File: config.mk
export PLATFORM = ihp-sg13g2
export DESIGN_NAME = ncl_counter_sequencer
export DESIGN_NICKNAME = d
export VERILOG_FILES = /design/src/rtl/ncl_counter_sequencer.sv
export SDC_FILE = /design/constraint.sdc
export NUM_CORES = 1
export LEC_CHECK = 0
export BUFFER_PORTS_ARGS = -buffer_cell sg13g2_buf_2
export CAP_MARGIN = 10
export CELL_PAD_IN_SITES_DETAIL_PLACEMENT = 2
export CELL_PAD_IN_SITES_GLOBAL_PLACEMENT = 2
export CORE_MARGIN = 18
export CORE_UTILIZATION = 42
export CTS_BUF_LIST = sg13g2_buf_16
export DETAILED_ROUTE_END_ITERATION = 10
export GPL_TIMING_DRIVEN = 0
export PLACE_DENSITY_LB_ADDON = 0.2
export RECOVER_POWER = 25
export SYNTH_ARGS = -nofsm -noshare
export SYNTH_HDL_FRONTEND = slang
export SYNTH_SLANG_ARGS = --single-unit
File: constraint.sdc
create_clock -name clk -period 9.6 [get_ports clk]
set_input_delay 1.92 -clock clk [delete_from_list [all_inputs] [get_ports clk]]
set_output_delay 1.92 -clock clk [all_outputs]
set_load 0.01 [all_outputs]
File: src/rtl/ncl_counter_sequencer.sv
// ncl_counter_sequencer
//   Clocked front end for the dual-rail NCL counter ring. It arbitrates two
//   synchronous increment clients, issues one DATA/NULL wavefront on the
//   ring's carry-in for each grant, consumes the sum and carry-out digits, and
//   mirrors them into a binary count with a sticky overflow flag.
//
// Ports
//   clk        rising-edge clock
//   init       asynchronous active-high reset (shared with the ring)
//   req[1:0]   per-client increment request (level, held until ack)
//   ack[1:0]   one-cycle completion pulse for the granted client
//   cin_t/f    dual-rail carry-in to digit 0 (registered)
//   cin_comp   digit-0 completion (async): 1 = DATA taken, 0 = NULL taken
//   sum_t/f    dual-rail sum digits (async)
//   sum_comp   per-digit consume acknowledge
//   cout_t/f   dual-rail carry-out of the top digit (async)
//   cout_comp  carry-out consume acknowledge
//   count      binary mirror of the captured sum digits
//   ovf        sticky carry-out DATA-1
//   busy       FSM not in IDLE
//   err        sticky handshake timeout or illegal (1,1) rail code

// Per-digit consumer: synchronizes one dual-rail pair and keeps the captured
// value plus the completion it returns to the ring.
module ncl_digit_consume #(
  parameter int SYNC_STAGES = 2
) (
  input  logic clk,
  input  logic init,
  input  logic i_t,
  input  logic i_f,
  output logic o_val,
  output logic o_comp,
  output logic o_illegal
);
  logic [SYNC_STAGES-1:0] r_t_sync, r_f_sync;
  logic                   r_val, r_comp;
  logic                   w_t, w_f;

  always_ff @(posedge clk or posedge init) begin
    if (init) begin
      r_t_sync <= '0;
      r_f_sync <= '0;
    end else begin
      r_t_sync <= {r_t_sync[SYNC_STAGES-2:0], i_t};
      r_f_sync <= {r_f_sync[SYNC_STAGES-2:0], i_f};
    end
  end

  assign w_t = r_t_sync[SYNC_STAGES-1];
  assign w_f = r_f_sync[SYNC_STAGES-1];

  // DATA captures and acknowledges; NULL releases the acknowledge but keeps
  // the value; (1,1) is illegal and leaves everything as it was.
  always_ff @(posedge clk or posedge init) begin
    if (init) begin
      r_val  <= 1'b0;
      r_comp <= 1'b0;
    end else begin
      case ({w_t, w_f})
        2'b10:   begin r_val <= 1'b1; r_comp <= 1'b1; end
        2'b01:   begin r_val <= 1'b0; r_comp <= 1'b1; end
        2'b00:   r_comp <= 1'b0;
        default: ;
      endcase
    end
  end

  assign o_val     = r_val;
  assign o_comp    = r_comp;
  assign o_illegal = w_t & w_f;
endmodule

module ncl_counter_sequencer #(
  parameter int WIDTH       = 32,
  parameter int SYNC_STAGES = 2,
  parameter int TIMEOUT     = 255
) (
  input  logic             clk,
  input  logic             init,
  input  logic [1:0]       req,
  output logic [1:0]       ack,
  output logic             cin_t,
  output logic             cin_f,
  input  logic             cin_comp,
  input  logic [WIDTH-1:0] sum_t,
  input  logic [WIDTH-1:0] sum_f,
  output logic [WIDTH-1:0] sum_comp,
  input  logic             cout_t,
  input  logic             cout_f,
  output logic             cout_comp,
  output logic [WIDTH-1:0] count,
  output logic             ovf,
  output logic             busy,
  output logic             err
);
  localparam int TW = (TIMEOUT < 2) ? 1 : $clog2(TIMEOUT + 1);
  localparam logic [TW-1:0] TMO_LAST = TW'(TIMEOUT - 1);

  typedef enum logic [2:0] {S_IDLE, S_DATA, S_NULL, S_DONE, S_ERR} state_t;

  state_t                 r_state, w_next;
  logic [SYNC_STAGES-1:0] r_cc_sync;
  logic                   w_cc;
  logic [TW-1:0]          r_tmo;
  logic                   r_grant, r_prio, w_grant_new;
  logic [1:0]             r_ack;
  logic                   r_cin_t, r_err, r_ovf;
  logic [WIDTH-1:0]       w_sum_illegal;
  logic                   w_cout_val, w_cout_illegal;

  // Digit consumers, one per sum digit plus one for the carry-out.
  for (genvar g = 0; g < WIDTH; g++) begin : g_digit
    ncl_digit_consume #(.SYNC_STAGES(SYNC_STAGES)) u_digit (
      .clk       (clk),
      .init      (init),
      .i_t       (sum_t[g]),
      .i_f       (sum_f[g]),
      .o_val     (count[g]),
      .o_comp    (sum_comp[g]),
      .o_illegal (w_sum_illegal[g])
    );
  end

  ncl_digit_consume #(.SYNC_STAGES(SYNC_STAGES)) u_cout (
    .clk       (clk),
    .init      (init),
    .i_t       (cout_t),
    .i_f       (cout_f),
    .o_val     (w_cout_val),
    .o_comp    (cout_comp),
    .o_illegal (w_cout_illegal)
  );

  always_ff @(posedge clk or posedge init) begin
    if (init) r_cc_sync <= '0;
    else      r_cc_sync <= {r_cc_sync[SYNC_STAGES-2:0], cin_comp};
  end
  assign w_cc = r_cc_sync[SYNC_STAGES-1];

  // With both clients asking, the priority holder wins; otherwise whoever asks.
  assign w_grant_new = (req == 2'b11) ? r_prio : req[1];

  always_comb begin
    w_next = r_state;
    case (r_state)
      S_IDLE: if (|req) w_next = S_DATA;
      S_DATA: begin
        if (w_cc)                   w_next = S_NULL;
        else if (r_tmo == TMO_LAST) w_next = S_ERR;
      end
      S_NULL: begin
        if (!w_cc)                  w_next = S_DONE;
        else if (r_tmo == TMO_LAST) w_next = S_ERR;
      end
      S_DONE: w_next = S_IDLE;
      S_ERR:  w_next = S_ERR;
      default: w_next = S_ERR;
    endcase
  end

  always_ff @(posedge clk or posedge init) begin
    if (init) begin
      r_state <= S_IDLE;
      r_tmo   <= '0;
      r_grant <= 1'b0;
      r_prio  <= 1'b0;
      r_ack   <= 2'b00;
      r_cin_t <= 1'b0;
      r_err   <= 1'b0;
      r_ovf   <= 1'b0;
    end else begin
      r_state <= w_next;
      // cin is driven from the next state so it changes on the same edge as
      // the FSM and is glitch-free toward the ring.
      r_cin_t <= (w_next == S_DATA);
      r_ack   <= (w_next == S_DONE) ? 2'(2'b01 << r_grant) : 2'b00;
      if (r_state == S_IDLE && w_next == S_DATA) r_grant <= w_grant_new;
      if (r_state == S_DONE)                     r_prio  <= ~r_grant;
      // Timeout restarts on every state change, so each handshake phase gets
      // its own budget.
      if (w_next != r_state)                            r_tmo <= '0;
      else if (r_state == S_DATA || r_state == S_NULL)  r_tmo <= r_tmo + 1'b1;
      r_err <= r_err | (|w_sum_illegal) | w_cout_illegal | (w_next == S_ERR);
      r_ovf <= r_ovf | w_cout_val;
    end
  end

  assign ack   = r_ack;
  assign cin_t = r_cin_t;
  // Only increments are ever issued, so the false rail never carries DATA.
  assign cin_f = 1'b0;
  assign ovf   = r_ovf;
  assign err   = r_err;
  assign busy  = (r_state != S_IDLE);
endmodule

### Word level (Yosys, flattened, before mapping)

Index checks and enable logic that the tools add are counted.

* register bits: 218
* input port bits: 71
* output and inout bits: 72
* word-level logic and storage cells: 470

* add/sub/neg operators: 1
* equal/unequal tests: 75
* shifts and indexed selects: 1
* muxes and demuxes: 75
* bitwise gates (word level): 38
* reduce and logical (&&, ||, !) cells: 139

Operators by type and width (number)
* $reduce_bool A2 Y1: 67
* $pmux W1 S2: 66
* $eq A2 B2 Y1 const B: 34
* $reduce_or A2 Y1: 34
* $eq A2 B1 Y1 const B: 33
* $logic_not A2 Y1: 33
* $and A1 B1 Y1: 33
* $reduce_or A32 Y1: 1
* $mux W8: 2
* $mux W3: 4
* $pmux W3 S4: 1
* $eq A3 B2 Y1 const B: 3
* $add A8 B1 Y8 const B: 1
* $eq A8 B8 Y1 const B: 1
* $eq A3 B1 Y1 const B: 2
* $or A1 B1 Y1: 4
* $eq A3 B3 Y1 const B: 1
* $logic_not A3 Y1: 1
* $ne A3 B3 Y1: 1
* $reduce_bool A3 Y1: 1
* $mux W2: 1
* $shl A1 B1 Y2 const A: 1
* $logic_and A1 B1 Y1: 1
* $logic_or A1 B1 Y1: 1
* other kinds (2): 2

### Longest topological paths before layout

* depth in word-level cells: 6
* mapped depth: 6
* mapped depth without buffers: 4

### By module

A second synthesis with hierarchy kept.

* cell total of the unflattened synthesis: 575
* area total of the unflattened synthesis: 13829.3 µm²

By module, submodules not included
* ncl_digit_consume: instances 33, cells each 14, area each 361.1 µm², seq. area each 293.9 µm²
* ncl_counter_sequencer: instances 1, cells each 113, area each 1914.2 µm², seq. area each 979.8 µm²

### Least setup slack after synthesis

OpenSTA, ideal clock, no wires.

* path type: input to register
* start point: input port req[0]
* end point: register r_tmo[0]
* library setup time: 0.129 ns
* data arrival time: 2.300 ns
* data required time: 9.471 ns
* slack: 7.171 ns
* stages on the path: 5
* path buffers: 1
* cell sequence: nor2_1 -> or2_1 -> a22oi_1 -> buf_2 -> nor3_1

* longest elaborated chain between the ends: 5
* elaborated cells between the ends (all ways): 6
* classes of those cells: 1 x eq/ne; 3 x mux; 2 x reduce/logical

Ends and longest elaborated chain
* start: declaration: RTL line 81 `input logic [1:0] req,`
* $reduce_or A2 Y1 *: RTL line 147 `S_IDLE: if (|req) w_next = S_DATA;`
* $mux W3 *: RTL line 147
* $pmux W3 S4 *: RTL line 146 `case (r_state)`
* $ne A3 B3 Y1 *: RTL line 182 `if (w_next != r_state) r_tmo <= '0;`
* $mux W8 or $reduce_bool A2 Y1 (tied branches)
* end signal: assignment: RTL line 183 `else if (r_state == S_DATA || r_state == S_NULL) r_tmo <= r_tmo + 1'b1;`
* end: declaration: RTL line 105 `logic [TW-1:0] r_tmo;`

Mark *: on every way between the ends. The rest lies on a longest branch, timed or not.
A chain may end at the register's enable or synchronous reset.

### Worst setup path after layout

* start point: register r_state[0]
* end point: output port busy

* longest elaborated chain between the ends: 1

Ends and longest elaborated chain
* start: declaration: RTL line 102 `state_t r_state, w_next;`
* start signal: assignment: RTL line 173 `r_state <= w_next;`
* $reduce_bool A3 Y1: RTL line 195 `assign busy = (r_state != S_IDLE);`
* end: declaration: RTL line 94 `output logic busy,`

No other way between the ends.

==> results.md <==
- Worst slack, placed: 6475 ps
- Ys Warns: 1
- Post_cts resized: 0
- Seq/Total Area, Yosys: 0.7680
- Die height: 218.0 um
- Sequential share of power: 0.589
- Global-route wire length before repair: 39,180 um
- Final Max Tran Viols: 0
- # Taps: 0
- DP Area: 15,480 um^2
- NetSw: 351.9 uW
- Final Worst Setup Slack: ~6700 ps
- Nets: around 900
- Min-delay src: g_digit[29].u_digit.r_t_sync[0]
- Global Route Metal4 Usage: 0
- RSZ-0062 raised after global routing: false
- Initial antenna violation count: 0
- CP arrival: 990 ps
- Max VDD drop: between 1 and 1.5 mV
- DR DRC count: 0
- Vias per std cell: 5.655
- Classification of the worst setup path: register to output port
- FF-to-FF Start: r_state[0]
- Share of the synthesized area in the top cell type: 0.7680
- WL/cell: roughly 30 um
- Max Buffers Root-to-Sink: 3
- Share of layout cells above drive strength 1: 0.2183
- Die width: 218.0 um
- Commonest non-fill, non-tap cell in the layout: dfrbpq_1
- Inserted Diodes: 0
- Max Cap Violations: 0
- Crit path launch: r_state[0]
- Top cell type by total area after synthesis: dfrbpq_1
- Most frequent cells in the layout: dfrbpq_1, buf_2, buf_1
- Net Count, Synth: approximately 680
- Data required time at the worst endpoint: roughly 7700 ps
- Pin count of the biggest net entering global routing: 9
- Vias in the first global route: 5,347
- Status: finished clean
- P_int: about 1.9 mW
- Clk_skew: 7.198 ps
- Switch share: 0.1597
- Post-CTS Setup Bufs: 0
- CP Max Fanout: 8
- Area of the multi-input gates: 2255 um^2
- Hpwl dp: roughly 20,000 um
- Setup TNS Final: 0 ps
- Max Fclk: 0.3438 GHz
- Final core utilization: 0.5281
- Final worst path period share: 0.3030
- DR pass1 iterations: 4
- Design area: 17,020 um^2
- Number of buffers created by CTS: 33
- Final Hold Viols: 0
- Core box area: 32,230 um^2
- #FFs+latches synth: 218
- Final setup fails: 0
- 1st-iter DRT viols: between 100 and 150
- Total GRT Usage: 0.07078
- Max-slew headroom: 0.8552
- Clock Tree Root: buf_16
- Cell Area, Synth: approximately 14,000 um^2
- Global-route layer with the greatest usage: Metal2
- Initial Utilization: 0.4314
- GPL Wtd Cong: between 0.5 and 0.6
- Skew-Pair Late Insertion Delay: 240 ps
- CTS tree: built
- PwrDens: 129.5 nW/um^2
- Grt Metal2 use: 0.1923
- Vias: between 4,000 and 5,000
- FP Rows: 47
- Fill cells: 1,820
- Metal3 Use GR: 0.1013
- Clk pwr share: 0.347
- Layout area overhead: 22.43%
- Die area: 47,500 um^2
- Metal3 WL: 10,040 um
- Worst-path clk slew: about 20 ps
- Worst-Margin Slew: between 300 and 400 ps
- Final wirelength: 25,160 um
- Cts hold-fix bufs: 0
- Yosys cell types: 27
- Htree depth: 2
- Static Leak: 1061 nW
- Metal4 Wirelength: roughly 79 um
- Wl on Metal2: about 15,000 um
- Worst Setup End Kind: output port
- Max-fanout violation count: 0
- # IOs: 143
- Worst min-delay path class: register to register
- Logic pwr share: 0.064
- Register area: roughly 11,000 um^2
- Clk sinks: 218
- PortBufs: 141
- Type of origin of the critical path: register
- Synth Instances: 613
- Fin crit period: just under 3000 ps
- Gr ovfl total: 0
- Syn Area/Cell: 22.68 um^2
- Top cells by area, synth: dfrbpq_1, a21oi_1, buf_1
- Routed Antenna Nets: 0
## metrics by stage
stage | hold slack [ps] | std cells | power, mW
floorplan | 183.6 | 613 | 1.397
global placement | 184.0 | 754 | 1.453
detailed placement | 185.3 | 795 | 1.449
CTS | 181.4 | 829 | 2.218
global route | 186.8 | 829 | 2.267
finish | 183.4 | 829 | 2.204
## cell usage after synthesis
| cell type | instances |
|---|---|
| inv_1 | 80 |
| tielo | 1 |
| xnor2_1 | 9 |
| buf_2 | 1 |
| a21o_1 | 2 |
| or4_1 | 1 |
| nor3_1 | 14 |
| or2_1 | 2 |
| nand3_1 | 3 |
| or3_1 | 2 |
| nor2b_1 | 3 |
| dfrbpq_1 | 218 |
| mux2_2 | 1 |
| nand2_1 | 9 |
| nand2b_1 | 2 |
| buf_1 | 65 |
| or2_2 | 1 |
| nand3b_1 | 6 |
| nor4_1 | 3 |
| buf_8 | 2 |
| o21ai_1 | 6 |
| and3_1 | 1 |
| nor2_2 | 1 |
| nand4_1 | 4 |
| a21oi_1 | 101 |
| a22oi_1 | 15 |
| nor2_1 | 60 |
## power groups by stage
stage / Combinational [mW] / Sequential, mW / Clock (mW)
global route: 0.160 / 1.30 / 0.805
CTS: 0.145 / 1.30 / 0.775
floorplan: 0.0840 / 1.31 / 0
finish: 0.142 / 1.30 / 0.765
detailed placement: 0.144 / 1.30 / 0
global placement: 0.130 / 1.32 / 0
## critical path, stage by stage, from the launching register on
cell and delay, ps:
dfrbpq_1 180, buf_8 80, buf_1 130, nor3_1 200, inv_1 70, buf_2 90
## layer usage
metal,part of all wire,up-vias
Metal2,0.60,2101
Metal4,0.0031,0
Metal5,0,-
Metal3,0.40,16
Metal1,-,2571
## final cells by class
class | instances | area share
Sequential cell | 218 | 0.6273
Buffer | 68 | 0.03101
Multi-Input combinational cell | 246 | 0.1325
Clock buffer | 34 | 0.09059
Inverter | 80 | 0.02558
Timing Repair Buffer | 182 | 0.09261
Tie cell | 1 | 0.0004263
## sequential cells by signal (all words and copies together), names as in the netlist
signal	count
r_prio	1
ack	2
u_cout.o_comp	1
r_tmo	8
cin_t	1
r_state	3
u_cout.r_f_sync	2
g_digit.u_digit.o_comp	32
g_digit.u_digit.o_val	32
u_cout.r_t_sync	2
ovf	1
u_cout.o_val	1
g_digit.u_digit.r_f_sync	64
r_cc_sync	2
g_digit.u_digit.r_t_sync	64
err	1
r_grant	1
## cell families (layout without fill, tap and decap cells)
group / after synthesis / count (layout) / synth area share
other: 1 / 1 / 0.0005219
DFF: 218 / 218 / 0.7680
and+or+nand+nor: 112 / 112 / 0.06798
xor gates and xnor gates: 9 / 9 / 0.009395
muxes: 1 / 1 / 0.001435
buffers and inverters: 148 / 364 / 0.06929
AOI/OAI and AO/OA: 124 / 124 / 0.08334
## final timing paths
path / depth (start not counted) / to / slack, ps
min: 0 / g_digit[29].u_digit.r_t_sync[1] / 180
max in group asynchronous: 6 / g_digit[10].u_digit.r_t_sync[0] / 6750
max reg2reg: 6 / r_tmo[7] / 8300
min in group asynchronous: 4 / g_digit[8].u_digit.r_f_sync[0] / 2230
min reg2reg: 0 / g_digit[29].u_digit.r_t_sync[1] / 180
max: 5 / busy / 6690
(Power assumes the default switching activity.)
